This design was run with modified .lib files in place of the original ASAP7 PDK's. Gate delays, capacitances and power were changed (see the excerpt below), so these are not the results of the original ASAP7. The PDK's .lef, .gds and wire RC files are unchanged.

==> config.mk <==
export PLATFORM = asap7
export DESIGN_NAME = mem_arbiter
export DESIGN_NICKNAME = d
export VERILOG_FILES = /design/src/rtl/mem_arbiter.sv
export SDC_FILE = /design/constraint.sdc
export NUM_CORES = 1
export LEC_CHECK = 0
export ABC_AREA = 1
export BC_NLDM_LIB_FILES = /design/modified/asap7sc7p5t_AO_RVT_FF_nldm_211120.lib /design/modified/asap7sc7p5t_INVBUF_RVT_FF_nldm_220122.lib /design/modified/asap7sc7p5t_OA_RVT_FF_nldm_211120.lib /design/modified/asap7sc7p5t_SIMPLE_RVT_FF_nldm_211120.lib /design/modified/asap7sc7p5t_SEQ_RVT_FF_nldm_220123.lib
export BUFFER_PORTS_ARGS = -buffer_cell BUFx2_ASAP7_75t_R
export CAP_MARGIN = 10
export CORE_MARGIN = 0.5
export CORE_UTILIZATION = 36
export CORNER = BC
export DETAILED_ROUTE_END_ITERATION = 7
export HOLD_SLACK_MARGIN = 12.0
export PLACE_DENSITY = 0.86
export REMOVE_ABC_BUFFERS = 1
export SYNTH_ARGS = -nofsm -noshare
export SYNTH_HDL_FRONTEND = slang
export SYNTH_SLANG_ARGS = --single-unit
==> constraint.sdc <==
# times in ps, capacitances in fF
create_clock -name clk -period 180 [get_ports clk]
set_input_delay 18 -clock clk [delete_from_list [all_inputs] [get_ports clk]]
set_output_delay 18 -clock clk [all_outputs]
set_load 5 [all_outputs]
==> src/rtl/mem_arbiter.sv <==
// mem_arbiter: shares a single-port, 1-cycle-latency SRAM between the
// instruction-fetch port and the load/store data port. Data has fixed
// priority; a streak counter bounds fetch starvation. Also provides run
// control: enable=0 stops new grants and halted reports when drained.
module mem_arbiter #(
  parameter int unsigned ADDR_WIDTH = 32,
  parameter int unsigned DATA_WIDTH = 32,
  parameter int unsigned STREAK_MAX = 4
) (
  input  logic                      clk,
  input  logic                      rst_n,
  input  logic                      enable,
  output logic                      halted,
  input  logic                      instr_req,
  input  logic [ADDR_WIDTH-1:0]     instr_addr,
  output logic                      instr_gnt,
  output logic                      instr_rvalid,
  output logic [DATA_WIDTH-1:0]     instr_rdata,
  input  logic                      data_req,
  input  logic                      data_we,
  input  logic [DATA_WIDTH/8-1:0]   data_be,
  input  logic [ADDR_WIDTH-1:0]     data_addr,
  input  logic [DATA_WIDTH-1:0]     data_wdata,
  output logic                      data_gnt,
  output logic                      data_rvalid,
  output logic [DATA_WIDTH-1:0]     data_rdata,
  output logic                      mem_req,
  output logic                      mem_we,
  output logic [DATA_WIDTH/8-1:0]   mem_be,
  output logic [ADDR_WIDTH-1:0]     mem_addr,
  output logic [DATA_WIDTH-1:0]     mem_wdata,
  input  logic [DATA_WIDTH-1:0]     mem_rdata
);

  localparam int unsigned BE_WIDTH = DATA_WIDTH / 8;
  localparam int unsigned SW       = $clog2(STREAK_MAX + 1);
  localparam logic [SW-1:0] STREAK_CAP = SW'(STREAK_MAX);

  typedef enum logic [1:0] {
    OWN_NONE  = 2'd0,
    OWN_INSTR = 2'd1,
    OWN_DATA  = 2'd2
  } owner_t;

  owner_t        owner_q;
  logic [SW-1:0] streak_q;
  logic          grant_ok;
  logic          fetch_starved;

  assign grant_ok      = rst_n & enable;
  assign fetch_starved = instr_req & (streak_q == STREAK_CAP);

  // Same-cycle winner selection: data first unless fetch has waited too long
  always_comb begin
    instr_gnt = 1'b0;
    data_gnt  = 1'b0;
    if (grant_ok) begin
      if (data_req && !fetch_starved) begin
        data_gnt = 1'b1;
      end else if (instr_req) begin
        instr_gnt = 1'b1;
      end
    end
  end

  // Steer the winning port's command onto the memory interface
  always_comb begin
    mem_req   = instr_gnt | data_gnt;
    mem_we    = 1'b0;
    mem_be    = '0;
    mem_addr  = '0;
    mem_wdata = '0;
    if (data_gnt) begin
      mem_we    = data_we;
      mem_be    = data_be;
      mem_addr  = data_addr;
      mem_wdata = data_wdata;
    end else if (instr_gnt) begin
      mem_be    = {BE_WIDTH{1'b1}};
      mem_addr  = instr_addr;
    end
  end

  // Response routing: the previous cycle's owner gets rvalid
  always_comb begin
    instr_rvalid = rst_n && (owner_q == OWN_INSTR);
    data_rvalid  = rst_n && (owner_q == OWN_DATA);
    instr_rdata  = mem_rdata;
    data_rdata   = mem_rdata;
    halted       = !enable && (owner_q == OWN_NONE);
  end

  // Owner and starvation-streak state; streak frozen while paused
  always_ff @(posedge clk) begin
    if (!rst_n) begin
      owner_q  <= OWN_NONE;
      streak_q <= '0;
    end else begin
      if (data_gnt) begin
        owner_q <= OWN_DATA;
      end else if (instr_gnt) begin
        owner_q <= OWN_INSTR;
      end else begin
        owner_q <= OWN_NONE;
      end
      if (enable) begin
        if (instr_gnt) begin
          streak_q <= '0;
        end else if (!instr_req) begin
          streak_q <= '0;
        end else if (data_gnt && (streak_q != STREAK_CAP)) begin
          streak_q <= SW'(streak_q + SW'(1));
        end
      end
    end
  end

endmodule

==> asap7_excerpts/config.mk <==
# Some lines of asap7/config.mk
# A value set with ?= is a default, which the design's own settings replace.
export DONT_USE_CELLS          = *x1p*_ASAP7* *xp*_ASAP7*
export DONT_USE_CELLS          += SDF* ICG*
export IO_PLACER_H             ?= M4
export IO_PLACER_V             ?= M5
export MIN_ROUTING_LAYER       ?= M2
export MIN_CLK_ROUTING_LAYER   ?= M4
export MAX_ROUTING_LAYER       ?= M7
==> asap7_excerpts/tech.lef <==
# Some lines of asap7/lef/asap7_tech_1x_201209.lef
LAYER M1
  TYPE ROUTING ;
  DIRECTION VERTICAL ;
  PITCH 0.036 ;
  WIDTH 0.018 ;
END M1
LAYER M2
  TYPE ROUTING ;
  DIRECTION HORIZONTAL ;
  WIDTH 0.018 ;
  PITCH 0.045 0.036 ;
END M2
LAYER M3
  TYPE ROUTING ;
  DIRECTION VERTICAL ;
  PITCH 0.036 ;
  WIDTH 0.018 ;
END M3
LAYER M4
  TYPE ROUTING ;
  DIRECTION HORIZONTAL ;
  PITCH 0.048 ;
  WIDTH 0.024 ;
END M4
LAYER M5
  TYPE ROUTING ;
  DIRECTION VERTICAL ;
  PITCH 0.048 ;
  WIDTH 0.024 ;
END M5
LAYER M6
  TYPE ROUTING ;
  DIRECTION HORIZONTAL ;
  PITCH 0.064 ;
  WIDTH 0.032 ;
END M6
LAYER M7
  TYPE ROUTING ;
  DIRECTION VERTICAL ;
  PITCH 0.064 ;
  WIDTH 0.032 ;
  TYPE ROUTING ;
  DIRECTION VERTICAL ;
END M7
# Some lines of asap7/lef/asap7sc7p5t_28_R_1x_220121a.lef
SITE asap7sc7p5t
  CLASS CORE ;
  SIZE 0.054 BY 0.270 ;
END asap7sc7p5t
==> asap7_excerpts/setRC.tcl <==
# Some lines of asap7/setRC.tcl
# kohm/um and fF/um, for estimates until the routed wires are extracted.
set_layer_rc -layer M2 -resistance 4.62311E-02 -capacitance 1.84542E-01
set_layer_rc -layer M3 -resistance 3.63251E-02 -capacitance 1.53955E-01
set_layer_rc -layer M4 -resistance 2.03083E-02 -capacitance 1.89434E-01
set_layer_rc -layer M5 -resistance 1.93005E-02 -capacitance 1.71593E-01
set_layer_rc -layer M6 -resistance 1.18619E-02 -capacitance 1.76146E-01
set_layer_rc -layer M7 -resistance 1.25311E-02 -capacitance 1.47030E-01
set_wire_rc -signal -resistance 3.23151E-02 -capacitance 1.73323E-01
set_wire_rc -clock -resistance 5.13971E-02 -capacitance 1.44549E-01
==> asap7_excerpts/modified/cells.lib <==
/* Modified .lib (not the original ASAP7 values) */
/* Excerpt of the modified library that the flow read. Cells: for some kinds of gate, the type with
   the most total area after synthesis (run 1). It also covers part of the worst setup path after
   synthesis (run 1). Delay tables are given for some arcs of that path, cut to the rows and columns
   near its slews and loads. Further tables are examples, with their first few index points only.
   All files have the units and conditions of the first. Everything else is left out. */
/* /design/modified/asap7sc7p5t_AO_RVT_FF_nldm_211120.lib (modified) */
library (asap7sc7p5t_AO_RVT_FF_nldm_211120) {
  delay_model : table_lookup;
  capacitive_load_unit (1,ff);
  leakage_power_unit : "1pW";
  time_unit : "1ps";
  voltage_unit : "1V";
  nom_voltage : 0.77;
  lu_table_template (delay_template_7x7_x1) {
    variable_1 : input_net_transition;
    variable_2 : total_output_net_capacitance;
  }
  cell (AOI21x1_ASAP7_75t_R) {
    area : 0.11664;
    leakage_power () {
      value : 146.235;
    }
    pin (Y) {
      direction : output;
      function : "(!A1 * !B) + (!A2 * !B)";
      timing () {
        related_pin : "A1";
        timing_sense : negative_unate;
        timing_type : combinational;
        cell_rise (delay_template_7x7_x1) {
          index_1 ("5, 10");
          index_2 ("0.72, 1.44, 2.88");
          values ( \
            "6.58411, 8.44002, 12.0001", \
            "7.5767, 9.46477, 13.0618" \
          );
        }
      }
    }
    pin (A1) {
      direction : input;
      capacitance : 1.21499;
    }
    pin (A2) {
      direction : input;
      capacitance : 1.06797;
    }
    pin (B) {
      direction : input;
      capacitance : 1.21679;
    }
  }
}
/* /design/modified/asap7sc7p5t_INVBUF_RVT_FF_nldm_220122.lib (modified) */
library (asap7sc7p5t_INVBUF_RVT_FF_nldm_211120) {
  lu_table_template (delay_template_7x7_x1) {
    variable_1 : input_net_transition;
    variable_2 : total_output_net_capacitance;
  }
  power_lut_template (power_template_7x7_x1) {
    variable_1 : input_transition_time;
    variable_2 : total_output_net_capacitance;
  }
  cell (BUFx12f_ASAP7_75t_R) {
    area : 0.26244;
    pin (Y) {
      direction : output;
      function : "A";
      timing () {
        related_pin : "A";
        timing_sense : positive_unate;
        timing_type : combinational;
        cell_fall (delay_template_7x7_x1) {
          index_1 ("20, 40");
          index_2 ("11.52, 23.04");
          values ( \
            "15.8324, 18.3434", \
            "19.6149, 22.209" \
          );
        }
      }
    }
    pin (A) {
      direction : input;
      capacitance : 2.21149;
    }
  }
  cell (BUFx2_ASAP7_75t_R) {
    area : 0.0729;
    leakage_power () {
      value : 170.478;
    }
    pin (Y) {
      direction : output;
      function : "A";
      internal_power () {
        related_pin : "A";
        rise_power (power_template_7x7_x1) {
          index_1 ("5, 10");
          index_2 ("1.44, 2.88, 5.76");
          values ( \
            "0.207282, 0.216742, 0.226782", \
            "0.201078, 0.209315, 0.218873" \
          );
        }
      }
    }
    pin (A) {
      direction : input;
      capacitance : 0.490486;
    }
  }
  cell (INVx1_ASAP7_75t_R) {
    area : 0.04374;
    leakage_power () {
      value : 44.0319;
    }
    pin (Y) {
      direction : output;
      function : "!A";
      timing () {
        related_pin : "A";
        timing_sense : negative_unate;
        timing_type : combinational;
        cell_rise (delay_template_7x7_x1) {
          index_1 ("5, 10, 20");
          index_2 ("0.72, 1.44");
          values ( \
            "4.16993, 5.75549", \
            "5.35659, 7.10565", \
            "7.03594, 9.35923" \
          );
        }
      }
    }
    pin (A) {
      direction : input;
      capacitance : 0.485438;
    }
  }
}
/* /design/modified/asap7sc7p5t_OA_RVT_FF_nldm_211120.lib (modified) */
library (asap7sc7p5t_OA_RVT_FF_nldm_211120) {
  lu_table_template (delay_template_7x7_x1) {
    variable_1 : input_net_transition;
    variable_2 : total_output_net_capacitance;
  }
  cell (OAI21x1_ASAP7_75t_R) {
    area : 0.11664;
    leakage_power () {
      value : 197.801;
    }
    pin (Y) {
      direction : output;
      function : "(!A1 * !A2) + (!B)";
      timing () {
        related_pin : "A1";
        timing_sense : negative_unate;
        timing_type : combinational;
        cell_rise (delay_template_7x7_x1) {
          index_1 ("5, 10");
          index_2 ("0.72, 1.44, 2.88");
          values ( \
            "8.31027, 10.3986, 14.4392", \
            "9.95118, 12.0068, 16.0597" \
          );
        }
      }
    }
    pin (A1) {
      direction : input;
      capacitance : 1.16486;
    }
    pin (A2) {
      direction : input;
      capacitance : 1.01418;
    }
    pin (B) {
      direction : input;
      capacitance : 1.29616;
    }
  }
}
/* /design/modified/asap7sc7p5t_SIMPLE_RVT_FF_nldm_211120.lib (modified) */
library (asap7sc7p5t_SIMPLE_RVT_FF_nldm_250407) {
  lu_table_template (delay_template_7x7) {
    variable_1 : input_net_transition;
    variable_2 : total_output_net_capacitance;
  }
  power_lut_template (power_template_7x7) {
    variable_1 : input_transition_time;
    variable_2 : total_output_net_capacitance;
  }
  cell (AND2x2_ASAP7_75t_R) {
    area : 0.08748;
    pin (Y) {
      direction : output;
      function : "(A * B)";
      timing () {
        related_pin : "A";
        timing_sense : positive_unate;
        timing_type : combinational;
        cell_fall (delay_template_7x7) {
          index_1 ("20, 40, 80");
          index_2 ("1.44, 2.88");
          values ( \
            "15.4562, 17.217", \
            "19.5636, 21.4021", \
            "25.3812, 27.3731" \
          );
        }
      }
    }
    pin (A) {
      direction : input;
      capacitance : 0.548561;
    }
    pin (B) {
      direction : input;
      capacitance : 0.559701;
    }
  }
  cell (AND3x1_ASAP7_75t_R) {
    area : 0.08748;
    cell_leakage_power : 134.768;
    leakage_power () {
      value : 134.768;
    }
    pin (Y) {
      direction : output;
      function : "(A * B * C)";
      internal_power () {
        related_pin : "C";
        rise_power (power_template_7x7) {
          index_1 ("5, 10, 20");
          index_2 ("0.72, 1.44");
          values ( \
            "0.253487, 0.260371", \
            "0.246013, 0.252823", \
            "0.239078, 0.243533" \
          );
        }
      }
    }
    pin (A) {
      direction : input;
      capacitance : 0.633722;
    }
    pin (B) {
      direction : input;
      capacitance : 0.594074;
    }
    pin (C) {
      direction : input;
      capacitance : 0.626054;
    }
  }
  cell (NAND2x2_ASAP7_75t_R) {
    area : 0.1458;
    cell_leakage_power : 248.28;
    leakage_power () {
      value : 248.28;
    }
    pin (Y) {
      direction : output;
      function : "(!A) + (!B)";
      timing () {
        related_pin : "B";
        timing_sense : negative_unate;
        timing_type : combinational;
        cell_rise (delay_template_7x7) {
          index_1 ("10, 20");
          index_2 ("1.44, 2.88");
          values ( \
            "7.92297, 10.0419", \
            "10.1703, 12.9648" \
          );
        }
      }
      internal_power () {
        related_pin : "B";
        rise_power (power_template_7x7) {
          index_1 ("5, 10, 20");
          index_2 ("1.44, 2.88");
          values ( \
            "0.271433, 0.296223", \
            "0.247807, 0.269439", \
            "0.238439, 0.250589" \
          );
        }
      }
    }
    pin (A) {
      direction : input;
      capacitance : 1.80522;
    }
    pin (B) {
      direction : input;
      capacitance : 1.91071;
    }
  }
  cell (NOR2x1_ASAP7_75t_R) {
    area : 0.08748;
    cell_leakage_power : 81.195;
    leakage_power () {
      value : 81.195;
    }
    pin (Y) {
      direction : output;
      function : "(!A * !B)";
    }
    pin (A) {
      direction : input;
      capacitance : 0.827974;
    }
    pin (B) {
      direction : input;
      capacitance : 0.839184;
    }
  }
  cell (NOR2x2_ASAP7_75t_R) {
    area : 0.1458;
    pin (Y) {
      direction : output;
      function : "(!A * !B)";
      timing () {
        related_pin : "B";
        timing_sense : negative_unate;
        timing_type : combinational;
        cell_fall (delay_template_7x7) {
          index_1 ("5, 10");
          index_2 ("2.88, 5.76, 11.52");
          values ( \
            "7.55385, 10.9687, 17.6186", \
            "9.003, 12.4576, 19.1541" \
          );
        }
      }
    }
    pin (A) {
      direction : input;
      capacitance : 1.60232;
    }
    pin (B) {
      direction : input;
      capacitance : 1.6922;
    }
  }
  cell (XOR2x2_ASAP7_75t_R) {
    area : 0.16038;
    cell_leakage_power : 201.882;
    leakage_power () {
      value : 201.882;
    }
    pin (Y) {
      direction : output;
      function : "(A * !B) + (!A * B)";
      timing () {
        related_pin : "A";
        timing_sense : non_unate;
        timing_type : combinational;
        cell_rise (delay_template_7x7) {
          index_1 ("5, 10");
          index_2 ("1.44, 2.88");
          values ( \
            "20.8891, 23.227", \
            "22.216, 24.5576" \
          );
        }
      }
    }
    pin (A) {
      direction : input;
      capacitance : 0.796661;
    }
    pin (B) {
      direction : input;
      capacitance : 0.865392;
    }
  }
}
/* /design/modified/asap7sc7p5t_SEQ_RVT_FF_nldm_220123.lib (modified) */
library (asap7sc7p5t_SEQ_RVT_FF_nldm_220123) {
  lu_table_template (delay_template_7x7) {
    variable_1 : input_net_transition;
    variable_2 : total_output_net_capacitance;
  }
  cell (DFFHQNx1_ASAP7_75t_R) {
    area : 0.2916;
    leakage_power () {
      value : 278.791;
    }
    pin (QN) {
      direction : output;
      function : "IQN";
      timing () {
        related_pin : "CLK";
        timing_sense : non_unate;
        timing_type : rising_edge;
        cell_fall (delay_template_7x7) {
          index_1 ("5, 10");
          index_2 ("1.44, 2.88, 5.76");
          values ( \
            "31.8522, 36.9933, 44.8787", \
            "33.2122, 38.3545, 46.2391" \
          );
        }
      }
    }
    pin (CLK) {
      direction : input;
      capacitance : 0.54289;
    }
    pin (D) {
      direction : input;
      capacitance : 0.646204;
    }
    ff (IQN,IQNN) {
      clocked_on : "CLK";
      next_state : "!D";
    }
  }
}
(results with the modified .lib)
# The excerpt's cells in the synthesized netlist (run 1)
synth_cell_usage:
  columns: ["cell_type", "n", "total_area_um2"]
  rows:
  - ["NAND2x2", 59, 8.602]
  - ["BUFx2", 76, 5.540]
  - ["AND3x1", 36, 3.149]
  - ["DFFHQNx1", 5, 1.458]
  - ["AOI21x1", 8, 0.933]
  - ["BUFx12f", 3, 0.787]
  - ["INVx1", 15, 0.656]
  - ["NOR2x1", 4, 0.350]
  - ["XOR2x2", 2, 0.321]
  - ["OAI21x1", 2, 0.233]
  - ["AND2x2", 2, 0.175]
  - ["NOR2x2", 1, 0.146]
  - ["types not in the excerpt (6)", 49, 6.692]
  - ["total", 262, 29.043]

# Slew, load and delay along the worst setup path after synthesis (run 1)
# No wires, ideal clock.
synth_path_start:
  path_type: "register -> output"
  launch_clk_at_ps: 0.0
synth_path_arcs:
  columns: ["cell_type", "arc", "edges", "in_slew_ps", "fanout", "load_cap_fF", "cell_delay_ps", "out_arrival_ps"]
  rows:
  - ["DFFHQNx1", "CLK -> QN", "rise -> fall", 0.0, 4, 3.10, 36.2, 36.2]
  - ["AND2x2", "A -> Y", "fall -> fall", 22.9, 1, 1.21, 15.8, 52.0]
  - ["AOI21x1", "A1 -> Y", "fall -> rise", 5.5, 1, 1.13, 7.8, 59.8]
  - ["BUFx6f", "A -> Y", "rise -> rise", 12.2, 10, 7.46, 13.5, 73.3]
  - ["NOR2x2", "B -> Y", "rise -> fall", 9.3, 6, 9.41, 16.5, 89.7]
  - ["BUFx12f", "A -> Y", "fall -> fall", 28.5, 10, 22.20, 19.8, 109.5]
  - ["NAND2x2", "B -> Y", "fall -> rise", 12.9, 1, 1.91, 9.3, 118.9]
  - ["NAND2x2", "B -> Y", "rise -> fall", 10.3, 1, 5.00, 10.5, 129.4]
synth_capture:
  arrival_time_ps: 129.4
  required_time_ps: 162.0
  slack_ps: 32.6

(results with the modified .lib)
==> Flow_metrics.wiki, run 1 <==
{| class="wikitable"
! Metric !! Value
|-
| Status || finished, final reports clean
|-
| P&R area growth vs syn || 39.3%
|-
| Cells on Worst Hold Path || 3
|-
| Placement-stage worst setup slack || ~11 ps
|-
| Sw Pwr || approximately 140 µW
|-
| Routability-driven placement congestion ratio || 0.629
|-
| Row cnt || 33
|-
| RSZ-0062 raised after global routing || false
|-
| Warnings from Yosys || 1
|-
| Wirelength per Cell || 2.53 µm
|-
| Worst setup path class || reg2out
|-
| Comb pwr share || between 70 and 80%
|-
| Critical register-to-register path startpoint || streak_q[0]
|-
| Reg2reg end || owner_q[1]
|-
| H-tree level count || 1
|-
| Worst stage delay on the critical path || between 30 and 40 ps
|-
| Register-to-register setup slack || about 59 ps
|-
| Final Instance Area || between 40 and 50 µm²
|-
| Total DRC errors in the routed layout || 0
|-
| Ratio of routed vias to standard cells || between 6 and 7
|-
| Synth Register Bits || 5
|-
| Number of global-route vias before repair || between 2000 and 3000
|-
| Internal power component || around 140 µW
|-
| Final-stage net count || roughly 520
|-
| Number of iterations in the first detailed-routing pass || 2
|-
| Total negative setup slack || 0 ps
|-
| Synthesized instance count || 262
|-
| Effective utilization at floorplan || 36.6%
|-
| Endpoint class of the critical path || output pin
|-
| Number of maximum-capacitance violations || 0
|-
| Startpoint of the lowest-slack hold path || instr_req
|-
| First-pass GRT wire length || between 1.5 and 2 mm
|-
| Worst path required time || 162 ps
|-
| Number of nets with antenna violations after detailed routing || 0
|-
| Crit path launch type || register
|-
| Vias || 2710
|-
| Maximum clock path buffer count || 2
|-
| Worst-case headroom to the max-slew limit || approximately three quarters
|-
| Final Worst Setup Slack || around 6.2 ps
|-
| Switching part of the total power || 49.8%
|-
| Clock edge transition at the registers on the reported setup and hold paths || just under 8 ps
|-
| Number of DRC markers in iteration 0 || 60
|-
| Endpoint of the worst hold path || owner_q[0]
|-
| Port Buffer Count || 180
|-
| Core region area || slightly below 80 µm²
|-
| Final Setup Violations || 0
|-
| Cts bufs inserted || 3
|-
| Number of hold violations in the final report || 0
|-
| Max IR drop VDD || around 1600 µV
|-
| Final-report max-slew violation count || 0
|-
| Number of sinks driven by the clock tree || 5
|-
| Maximum number of pins on one net before global-route repair || 67
|-
| CTS root buffer || BUFx2_ASAP7_75t_R
|-
| Final HPWL DP || approximately 1 mm
|-
| Horizontal die dimension || approximately 10 µm
|-
| Antenna fix cells || 0
|-
| Ordered cell list for the critical path || AND2x2, AOI21x1, BUFx10, BUFx4f, NAND3x1, NAND2x2, BUFx2
|-
| Post-layout min period || around 170 ps
|-
| Placed Area || about 39 µm²
|-
| Most common cell after layout, fill and taps aside || BUFx2_ASAP7_75t_R
|-
| Residual overflow from global routing || 0
|-
| CTS tree || built
|-
| Final cycle utilization of the critical path || a little over nine tenths
|-
| Cell class contributing the biggest share of worst-path delay || buffers and inverters
|-
| Critical path data arrival time || ~160 ps
|-
| Commonest non-fill, non-tap cells in the layout || BUFx2_ASAP7_75t_R (160), NAND2x2_ASAP7_75t_R (60), AND3x1_ASAP7_75t_R (36)
|-
| Length in cells of the worst reg-to-reg path || 6
|-
| Final wirelength || around 1.1 mm
|-
| Post-synthesis instance area || just under 30 µm²
|-
| Count of hold-fix buffers inserted at cts || 0
|-
| Type of the tightest min-delay check || in2reg
|-
| Power per cell area || around 7000 mW/mm²
|-
| Slew at the pin closest to its max-slew limit || between 80 and 90 ps
|-
| Share of post-route cells with drive strength above 1 || 70.5%
|-
| Top-level port count || 277
|-
| Count of cell types in the netlist || 18
|-
| Post-Route Utilization || 50.9%
|-
| Crit path buf inv count || 3
|-
| Share of synthesized area occupied by flip-flops and latches || ~5%
|-
| Highest achievable clock rate || around 5800 MHz
|-
| Overall track demand over capacity in global routing || approximately 14%
|-
| Clock group share of total power || between 15 and 20%
|-
| Fraction of power consumed by sequential logic || under 10%
|-
| Average size of a mapped cell || between 0.1 and 0.15 µm²
|-
| Die footprint || 99.6 µm²
|-
| Die outline height || 9.98 µm
|-
| Clock Skew || approximately 0.86 ps
|-
| Critical-path top delay cell || DFFHQNx1_ASAP7_75t_R
|-
| Worst-skew pair later-pin latency || ~22 ps
|-
| Largest fanout on the critical path || 8
|-
| Leakage power || ~53 nW
|}
[worst max-delay path by stage]
stage | start | endpoint | slack (ps) | cells past startpoint
2_1_floorplan | streak_q[0] | mem_addr[0] | -288 | 5
3_3_place_gp | rst_n | mem_addr[1] | 15 | 9
3_5_place_dp | rst_n | mem_addr[1] | 11 | 9
4_1_cts | streak_q[2] | mem_addr[25] | 0.5 | 7
5_1_grt | streak_q[0] | mem_addr[30] | 0.04 | 7
6_report | streak_q[0] | mem_addr[30] | 6 | 7
[worst min-delay path: stages]
cell and delay (ps):
BUFx2_ASAP7_75t_R 12, NAND2x1_ASAP7_75t_R 13, NOR2x1_ASAP7_75t_R 11
[cell families after synthesis]
kind of cell,Yosys count,synth area share [%]
AOI/OAI and AO/OA,11,4.32
xor gates and xnor gates,2,1.10
buffers and inverters,99,25.6
DFF,5,5.02
and+or+nand+nor,145,64.0
[cells in the mapped netlist]
cell,instances,share of area [%]
DFFHQNx1_ASAP7_75t_R,5,5.0
XOR2x2_ASAP7_75t_R,2,1.1
OAI21x1_ASAP7_75t_R,2,0.80
INVx2_ASAP7_75t_R,2,0.40
BUFx6f_ASAP7_75t_R,1,0.50
BUFx2_ASAP7_75t_R,76,19
NOR2x1_ASAP7_75t_R,4,1.2
INVx1_ASAP7_75t_R,15,2.3
AO21x1_ASAP7_75t_R,1,0.30
BUFx12f_ASAP7_75t_R,3,2.7
AND3x1_ASAP7_75t_R,36,11
NAND2x1_ASAP7_75t_R,10,3.0
NAND3x1_ASAP7_75t_R,33,18
NOR2x2_ASAP7_75t_R,1,0.50
AOI21x1_ASAP7_75t_R,8,3.2
AND2x2_ASAP7_75t_R,2,0.60
NAND2x2_ASAP7_75t_R,59,30
BUFx3_ASAP7_75t_R,2,0.60
[registers in the layout, summed over array words and instances, names as in the netlist]
register and flops:
owner_q 2, streak_q 3
[through the flow]
step                power [mW]  hold WS, ps  instances
floorplan                0.132         28.5        180
global placement         0.225         36.2        438
detailed placement       0.227         36.2        438
CTS                      0.277         22.4        446
global route             0.293         23.3        449
finish                   0.282         23.2        449
[per-layer routing]
| layer | vias to the layer above | global-route usage [%] | wire length (µm) |
|---|---|---|---|
| M1 | 1008 | - | - |
| M2 | 1224 | 19.6 | 254 |
| M3 | 246 | 17.8 | 329 |
| M4 | 204 | 13.6 | 256 |
| M5 | 26 | 17.7 | 257 |
| M6 | 2 | 4.67 | 37 |
| M7 | - | 0 | 0 |
[power groups by stage]
stage | Sequential [mW] | Clock, mW | Combinational (mW)
floorplan | 0.0281 | 0 | 0.104
global placement | 0.0275 | 0 | 0.198
detailed placement | 0.0275 | 0 | 0.199
CTS | 0.0270 | 0.0473 | 0.203
global route | 0.0271 | 0.0503 | 0.215
finish | 0.0270 | 0.0471 | 0.208
[what timing repair did]
action                     4_1_cts  5_1_grt
pin swaps                        1        2
gates cloned                     1        0
setup endpoints to repair       48       40
gates resized for setup          2       27
setup buffers                    3        4
[cell type report]
cell class | instances | area (µm²)
tap | 66 | 1.92
timing repair buffer | 199 | 15.8
clock buffer | 4 | 0.306
sequential | 5 | 1.46
inverter | 17 | 0.773
fill | 408 | 38.9
multi-input combinational | 158 | 20.2
No activity file was read; power rests on OpenSTA's default activity.
==> run 2, diff against run 1 <==
Settings changed: ABC_AREA 1 to default, CORE_UTILIZATION 36 to 32, PLACE_DENSITY 0.86 to 0.85.
(results with the modified .lib)
==> run 2 against run 1 <==
Net effect:
- the run now ends with negative setup slack unresolved
- final area down 11%
- clock-buffer cell count did not move
- non-clock buffer count stayed put
- core utilization decreased by 0.28 points
- critical path type unchanged
- largest cell class is now non-clock buffers
- largest power group unchanged
==> Flow_metrics.wiki, run 2 <==
{| class="wikitable"
! Metric !! Value
|-
| Placed Area || 32.8 µm² (-16%)
|-
| Critical path data arrival time || 165 ps (+9 ps)
|-
| CTS root buffer || BUFx2_ASAP7_75t_R
|-
| Internal power component || 158 µW (+12%)
|-
| Largest cells by area after synthesis || AND3x1_ASAP7_75t_R (40%), BUFx2_ASAP7_75t_R (26%), AO21x2_ASAP7_75t_R (10%)
|-
| Maximum number of pins on one net before global-route repair || 39 (-42%)
|-
| Final Worst Setup Slack || -2.96 ps (-9.16 ps)
|-
| Post-synthesis instance area || 23.4 µm² (-19%)
|-
| Effective utilization at floorplan || 33.0% (-3.6 points)
|-
| Ordered cell list for the critical path || NAND2x2, OA31x2, BUFx6f, BUFx12f, AND3x1, AO21x1, BUFx3
|-
| Wirelength per Cell || 2.63 µm (+4.2%)
|-
| Async SR Flop Fraction || 0% (unchanged)
|-
| Leading cell type by number of instances after synthesis || AND3x1_ASAP7_75t_R
|-
| Status || complete, but fails checks
|-
| Worst-case headroom to the max-slew limit || 80.3% (+6.9 points)
|-
| Max reg flops || 3 (unchanged)
|-
| Post-Route Utilization || 50.7% (-0.28 points)
|-
| Number of maximum-capacitance violations || 0 (unchanged)
|-
| Final Setup Violations || 29 (+29)
|-
| Most common cell after layout, fill and taps aside || BUFx2_ASAP7_75t_R
|-
| Die footprint || 91.2 µm² (-8.4%)
|-
| Slew at the pin closest to its max-slew limit || 63.2 ps (-22.2 ps)
|-
| Ratio of routed vias to standard cells || 6.94 (+15%)
|-
| Share of synthesized area occupied by flip-flops and latches || 6.23% (+1.2 points)
|-
| Worst stage delay on the critical path || 37 ps (+4 ps)
|-
| Count of cell types in the netlist || 21 (+3)
|-
| Number of sinks driven by the clock tree || 5 (unchanged)
|-
| Cell class contributing the biggest share of worst-path delay || compound AO/OA/AOI/OAI gates
|-
| RSZ-0062 raised after global routing || true
|-
| Power per cell area || 7900 mW/mm² (+13%)
|-
| Synth Register Bits || 5 (unchanged)
|-
| Fraction of power consumed by sequential logic || 9.3% (-0.3 points)
|-
| Comb pwr share || 74.1% (+0.4 points)
|-
| Synthesized instance count || 262 (unchanged)
|-
| Worst setup path class || reg2out
|-
| Post-synth top area share || 39.6% (+10 points)
|-
| Row cnt || 31 (-6.1%)
|-
| Leading area contributor after synthesis || AND3x1_ASAP7_75t_R
|-
| Die outline height || 9.55 µm (-4.3%)
|-
| H-tree level count || 1 (unchanged)
|-
| Placement-stage worst setup slack || 15.8 ps (+4.35 ps)
|-
| Final Instance Count excl. Fillers || 436 (-2.9%)
|-
| First-pass GRT wire length || 1.52 mm (-6.2%)
|-
| Final wirelength || 1.15 mm (+1.1%)
|-
| Total negative setup slack || -47.9 ps (-47.9 ps)
|-
| Overall track demand over capacity in global routing || 13.9% (+0.12 points)
|-
| CTS tree || built
|-
| Core region area || 71.0 µm² (-11%)
|-
| Crit path buf inv count || 3 (unchanged)
|-
| Max IR drop VDD || 2160 µV (+37%)
|-
| Leakage power || 52.6 nW (-0.37%)
|-
| Endpoint class of the critical path || output pin
|-
| P&R area growth vs syn || 53.6%
|-
| Number of nets with antenna violations after detailed routing || 0 (unchanged)
|-
| Post-layout min period || 183 ps (+9.16 ps)
|-
| Residual overflow from global routing || 0 (unchanged)
|-
| Switching part of the total power || 44.3% (-5.5 points)
|-
| Commonest non-fill, non-tap cells in the layout || BUFx2_ASAP7_75t_R (137), AND3x1_ASAP7_75t_R (106), BUFx3_ASAP7_75t_R (39)
|-
| Crit path launch type || register
|-
| Final-stage net count || 513 (-1.7%)
|-
| Post-synth top cells || AND3x1_ASAP7_75t_R (106), BUFx2_ASAP7_75t_R (84), AO21x2_ASAP7_75t_R (24), AO21x1_ASAP7_75t_R (9), OA21x2_ASAP7_75t_R (8)
|-
| Final Instance Area || 36.0 µm² (-11%)
|-
| Largest fanout on the critical path || 8 (unchanged)
|-
| Largest registers in the final layout || streak_q: 3 flops, owner_q: 2 flops
|-
| Cell count after placement || 424 (-3.2%)
|-
| Warnings from Yosys || 1 (unchanged)
|-
| Antenna fix cells || 0 (unchanged)
|-
| Horizontal die dimension || 9.55 µm (-4.3%)
|-
| Final cycle utilization of the critical path || 102% (+5.1 points)
|-
| Number of global-route vias before repair || 2818 (+0.75%)
|-
| Highest achievable clock rate || 5470 MHz (-5.0%)
|-
| Top-level port count || 277 (unchanged)
|-
| Final HPWL DP || 921 µm (-10%)
|-
| Clock group share of total power || 16.6% (about the same)
|-
| Vias || 3027 (+12%)
|-
| Port Buffer Count || 180 (unchanged)
|-
| Average size of a mapped cell || 0.0893 µm² (-19%)
|-
| Final-report max-slew violation count || 0 (unchanged)
|-
| Maximum clock path buffer count || 2 (unchanged)
|-
| Worst-skew pair later-pin latency || 21 ps (about the same)
|-
| Number of iterations in the first detailed-routing pass || 4 (+2)
|-
| Critical-path top delay cell || DFFHQNx1_ASAP7_75t_R
|-
| Register containing the most flip-flops in the final layout || streak_q
|-
| Routability-driven placement congestion ratio || 0.638 (+1.5%)
|-
| Cts bufs inserted || 3 (unchanged)
|-
| Leading register cell type out of synthesis || DFFHQNx1_ASAP7_75t_R
|-
| Failing checks || negative setup slack
|-
| Clock edge transition at the registers on the reported setup and hold paths || 7 ps (about the same)
|-
| Total DRC errors in the routed layout || 0 (unchanged)
|-
| Worst path required time || 162 ps (about the same)
|-
| Share of post-route cells with drive strength above 1 || 65.0% (-5.5 points)
|-
| Sw Pwr || 126 µW (-10%)
|-
| Clock Skew || 0.272 ps (-0.588 ps)
|-
| Number of DRC markers in iteration 0 || 66 (+10%)
|-
| Number of hold violations in the final report || 0 (unchanged)
|-
| Type of the tightest min-delay check || in2reg
|}
run 2: cell types whose count changed after synthesis, sizes merged, moves of 4 or more:
cell	before	now
AND3	36	106
AO21	1	33
NOR2	5	1
INV	17	6
BUF	82	91
OA21	0	8
AOI21	8	0
NAND3	33	0
NAND2	69	2
run 2: what timing repair did:
item | CTS | global route
endpoints found under the setup margin | 32 | 25
gates cloned | 0 | 4
setup buffers | 2 | 2
resized for setup | 1 | 83
pin swaps | 1 | 8
hold buffers | 0 | 0
run 2: logic make-up (layout without fill, tap and decap cells):
family | count (synthesis) | in the layout | synth area share [%]
compound gates | 45 | 45 | 19.8
buf+inv | 97 | 209 | 30.6
flops | 5 | 5 | 6.23
simple gates | 115 | 115 | 43.4
run 2: layer usage:
| layer | wire length (µm) | vias to the layer above | global-route usage (%) |
|---|---|---|---|
| M7 | 0 | - | 0 |
| M6 | 30 | 6 | 4.29 |
| M5 | 148 | 21 | 9.77 |
| M4 | 278 | 183 | 16.2 |
| M3 | 383 | 344 | 20.6 |
| M2 | 305 | 1401 | 21.6 |
| M1 | - | 1072 | - |
run 2: power groups by stage:
stage               logic, mW  clock network [mW]  registers, mW
finish                  0.210              0.0472         0.0263
detailed placement      0.187                   0         0.0268
CTS                     0.189              0.0473         0.0263
global route            0.217              0.0503         0.0263
floorplan              0.0929                   0         0.0271
global placement        0.186                   0         0.0268
run 2: path summary, 6_finish.rpt:
check	from	end	slack, ps	cells after the start
worst min-delay path	rst_n	streak_q[1]	16	2
worst max-delay path	streak_q[1]	mem_addr[3]	-3	7
worst min register to register	streak_q[0]	streak_q[1]	56	3
worst max register to register	streak_q[1]	owner_q[1]	49	5
run 2: area by class of cell:
cell class                 count  area [µm²]
clock buffer                   4       0.306
tap                           62        1.81
inverter                       6       0.277
multi-input combinational    160        14.8
fill                         378        35.0
timing repair buffer         199        17.3
sequential                     5        1.46
run 2: worst reg2reg max path, delay by kind of cell, from the launching register on:
family	cells	stage delay [ps]
simple gates	2	27
flops	1	37
compound gates	1	29
buf+inv	2	31
run 2: stage by stage:
step	hold slack (ps)	power, mW
2_1_floorplan	16.6	0.120
3_3_place_gp	36.2	0.213
3_5_place_dp	36.2	0.214
4_1_cts	15.7	0.263
5_1_grt	15.7	0.294
6_report	16.0	0.284
==> run 3, diff against run 2 <==
Settings changed: MAX_ROUTING_LAYER from default to M5.
(results with the modified .lib)
==> run 3 against run 2 <==
Net effect:
- the run still ends with negative setup slack unresolved
- sequential cell count unchanged
- combinational power decreased by 10%
- global-route usage rose by 3.6 points
- sequential share of layout area is 0.34 points higher
- final cell count down 2.1%
- hold slack got worse by 0.13 ps
- clock power about the same
- sequential power hardly changed
- via count shrank 4.7%
- first-iteration DRC count grew 21%
==> Flow_metrics.wiki, run 3 (same netlist as run 2, synthesis figures left out) <==
{| class="wikitable"
! Metric !! Value
|-
| Worst path required time || 162 ps (about the same)
|-
| Critical path data arrival time || 162 ps (-3 ps)
|-
| Count of hold-fix buffers inserted at cts || 0 (unchanged)
|-
| Fill cell instance count of the final layout || 403 (+6.6%)
|-
| Maximum number of pins on one net before global-route repair || 47 (+21%)
|-
| DR WL M3 || 320 µm (-16%)
|-
| P&R area growth vs syn || 41.6%
|-
| Share of post-route cells with drive strength above 1 || 64.1% (-0.86 points)
|-
| Leakage power || 45.5 nW (-14%)
|-
| Comb pwr share || 71.9% (-2.2 points)
|-
| Top-level port count || 277 (unchanged)
|-
| Wirelength per Cell || 2.47 µm (-6.0%)
|-
| Slew at the pin closest to its max-slew limit || 60.3 ps (-2.89 ps)
|-
| M4 wirelength from detailed routing || 268 µm (-3.6%)
|-
| Commonest non-fill, non-tap cells in the layout || BUFx2_ASAP7_75t_R (172), AND3x1_ASAP7_75t_R (106), AO21x2_ASAP7_75t_R (24)
|-
| Clock Skew || 0.575 ps (+0.302 ps)
|-
| Final HPWL DP || 903 µm (-2.0%)
|-
| Most common cell after layout, fill and taps aside || BUFx2_ASAP7_75t_R
|-
| Final cycle utilization of the critical path || 100% (-1.5 points)
|-
| Internal power component || 141 µW (-11%)
|-
| Final wirelength || 1.06 mm (-7.9%)
|-
| Largest fanout on the critical path || 37 (+29)
|-
| Residual overflow from global routing || 0 (unchanged)
|-
| Port Buffer Count || 180 (unchanged)
|-
| Sw Pwr || 120 µW (-4.6%)
|-
| Status || complete, but fails checks
|-
| Register-to-register setup slack || 60 ps (+11 ps)
|-
| Placed Area || 32.4 µm² (-1.2%)
|-
| Type of the tightest min-delay check || in2reg
|-
| Final-stage net count || 504 (-1.8%)
|-
| Cell count after placement || 421 (-0.71%)
|-
| CTS root buffer || BUFx2_ASAP7_75t_R
|-
| CTS tree || built
|-
| Worst-skew pair later-pin latency || 22 ps (about the same)
|-
| RSZ-0062 raised after global routing || true
|-
| Clock group share of total power || 18.0% (+1.4 points)
|-
| Number of hold violations in the final report || 0 (unchanged)
|-
| Total DRC errors in the routed layout || 0 (unchanged)
|-
| First-pass GRT wire length || 1.47 mm (-3.3%)
|-
| Horizontal die dimension || 9.55 µm (unchanged)
|-
| Effective utilization at floorplan || 33.0% (unchanged)
|-
| Cts bufs inserted || 3 (unchanged)
|-
| Ratio of routed vias to standard cells || 6.76 (-2.7%)
|-
| Placement-stage worst setup slack || 16.8 ps (+0.946 ps)
|-
| H-tree level count || 1 (unchanged)
|-
| Final Setup Violations || 1 (-97%)
|-
| Post-layout min period || 180 ps (-2.74 ps)
|-
| Antenna fix cells || 0 (unchanged)
|-
| Total negative setup slack || -0.224 ps (+47.7 ps)
|-
| Number of DRC markers in iteration 0 || 80 (+21%)
|-
| Die outline height || 9.55 µm (unchanged)
|-
| Highest achievable clock rate || 5550 MHz (+1.5%)
|-
| Number of maximum-capacitance violations || 0 (unchanged)
|-
| Switching part of the total power || 46.0% (+1.7 points)
|-
| Number of iterations in the first detailed-routing pass || 5 (+1)
|-
| Wl on M2 || 312 µm (+2.3%)
|-
| Vias || 2885 (-4.7%)
|-
| Number of sinks driven by the clock tree || 5 (unchanged)
|-
| Fraction of power consumed by sequential logic || 10.1% (+0.8 points)
|-
| Final-report max-slew violation count || 0 (unchanged)
|-
| Number of nets with antenna violations after detailed routing || 0 (unchanged)
|-
| Clock edge transition at the registers on the reported setup and hold paths || 7 ps (about the same)
|-
| Final Instance Count excl. Fillers || 427 (-2.1%)
|-
| Number of global-route vias before repair || 2869 (+1.8%)
|-
| Endpoint class of the critical path || output pin
|-
| Power per cell area || 7870 mW/mm² (-0.35%)
|-
| Overall track demand over capacity in global routing || 17.5% (+3.6 points)
|-
| Crit path launch type || register
|-
| Row cnt || 31 (unchanged)
|-
| Core region area || 71.0 µm² (unchanged)
|-
| Maximum clock path buffer count || 2 (unchanged)
|-
| Max IR drop VDD || 1950 µV (-9.7%)
|-
| Routability-driven placement congestion ratio || 0.695 (+9.0%)
|-
| Final Instance Area || 33.1 µm² (-7.8%)
|-
| Worst-case headroom to the max-slew limit || 81.2% (+0.90 points)
|-
| Worst setup path class || reg2out
|-
| Final Worst Setup Slack || -0.224 ps (+2.74 ps)
|-
| Max reg flops || 3 (unchanged)
|-
| Die footprint || 91.2 µm² (unchanged)
|-
| Register containing the most flip-flops in the final layout || streak_q
|-
| Largest registers in the final layout || streak_q: 3 flops, owner_q: 2 flops
|-
| Failing checks || negative setup slack
|}
## run 3: what timing repair did
action                     in CTS  in global routing
setup endpoints to repair      32                 22
hold endpoints to repair        0                  0
setup buffers                   2                  0
pin swaps                       1                  0
resized for setup               1                 11
cloned                          0                  0
## run 3: metal layers
layer  part of all wire (%)  track usage (%)  vias up
M1                        -                -     1054
M5                       15             10.9        0
M2                       30             24.2     1323
M7                        0                -        -
M6                        0                -        0
M4                       25             15.7      194
M3                       30             18.0      314
## run 3: stage by stage
step                      power, mW  utilization (%)  hold slack, ps
after CTS                     0.260             46.5            15.0
final                         0.261             46.7            15.9
after global placement        0.210             45.7            36.2
after global routing          0.270             46.7            15.5
after floorplan               0.120                -            16.6
after detailed placement      0.211             45.7            36.2
## run 3: worst max-delay path: stages, from the launching register on
cell and delay [ps]:
DFFHQNx1_ASAP7_75t_R 37, NAND2x2_ASAP7_75t_R 11, OA31x2_ASAP7_75t_R 24, BUFx10_ASAP7_75t_R 18
AND3x1_ASAP7_75t_R 16, AO21x2_ASAP7_75t_R 11, BUFx3_ASAP7_75t_R 14
## run 3: area by class of cell
class / instances / area (µm²) / area share (%)
Multi-Input combinational cell: 160 / 14.8 / 44.6
Timing Repair Buffer: 190 / 14.5 / 43.8
Tap cell: 62 / 1.81 / 5.46
Sequential cell: 5 / 1.46 / 4.40
Clock buffer: 4 / 0.306 / 0.924
Inverter: 6 / 0.277 / 0.836
## run 3: path summary, 6_finish.rpt
| path | to | depth (start not counted) | start |
|---|---|---|---|
| worst max-delay path | mem_addr[18] | 6 | streak_q[1] |
| worst min-delay path | streak_q[1] | 2 | rst_n |
| worst max register to register | owner_q[0] | 5 | streak_q[2] |
| worst min register to register | streak_q[1] | 3 | streak_q[0] |
## run 3: power by group through the flow
| stage | Clock (mW) | Sequential [mW] | Combinational (mW) |
|---|---|---|---|
| 2_1_floorplan | 0 | 0.0271 | 0.0929 |
| 3_3_place_gp | 0 | 0.0268 | 0.183 |
| 3_5_place_dp | 0 | 0.0268 | 0.184 |
| 4_1_cts | 0.0473 | 0.0263 | 0.186 |
| 5_1_grt | 0.0497 | 0.0263 | 0.194 |
| 6_report | 0.0469 | 0.0263 | 0.188 |
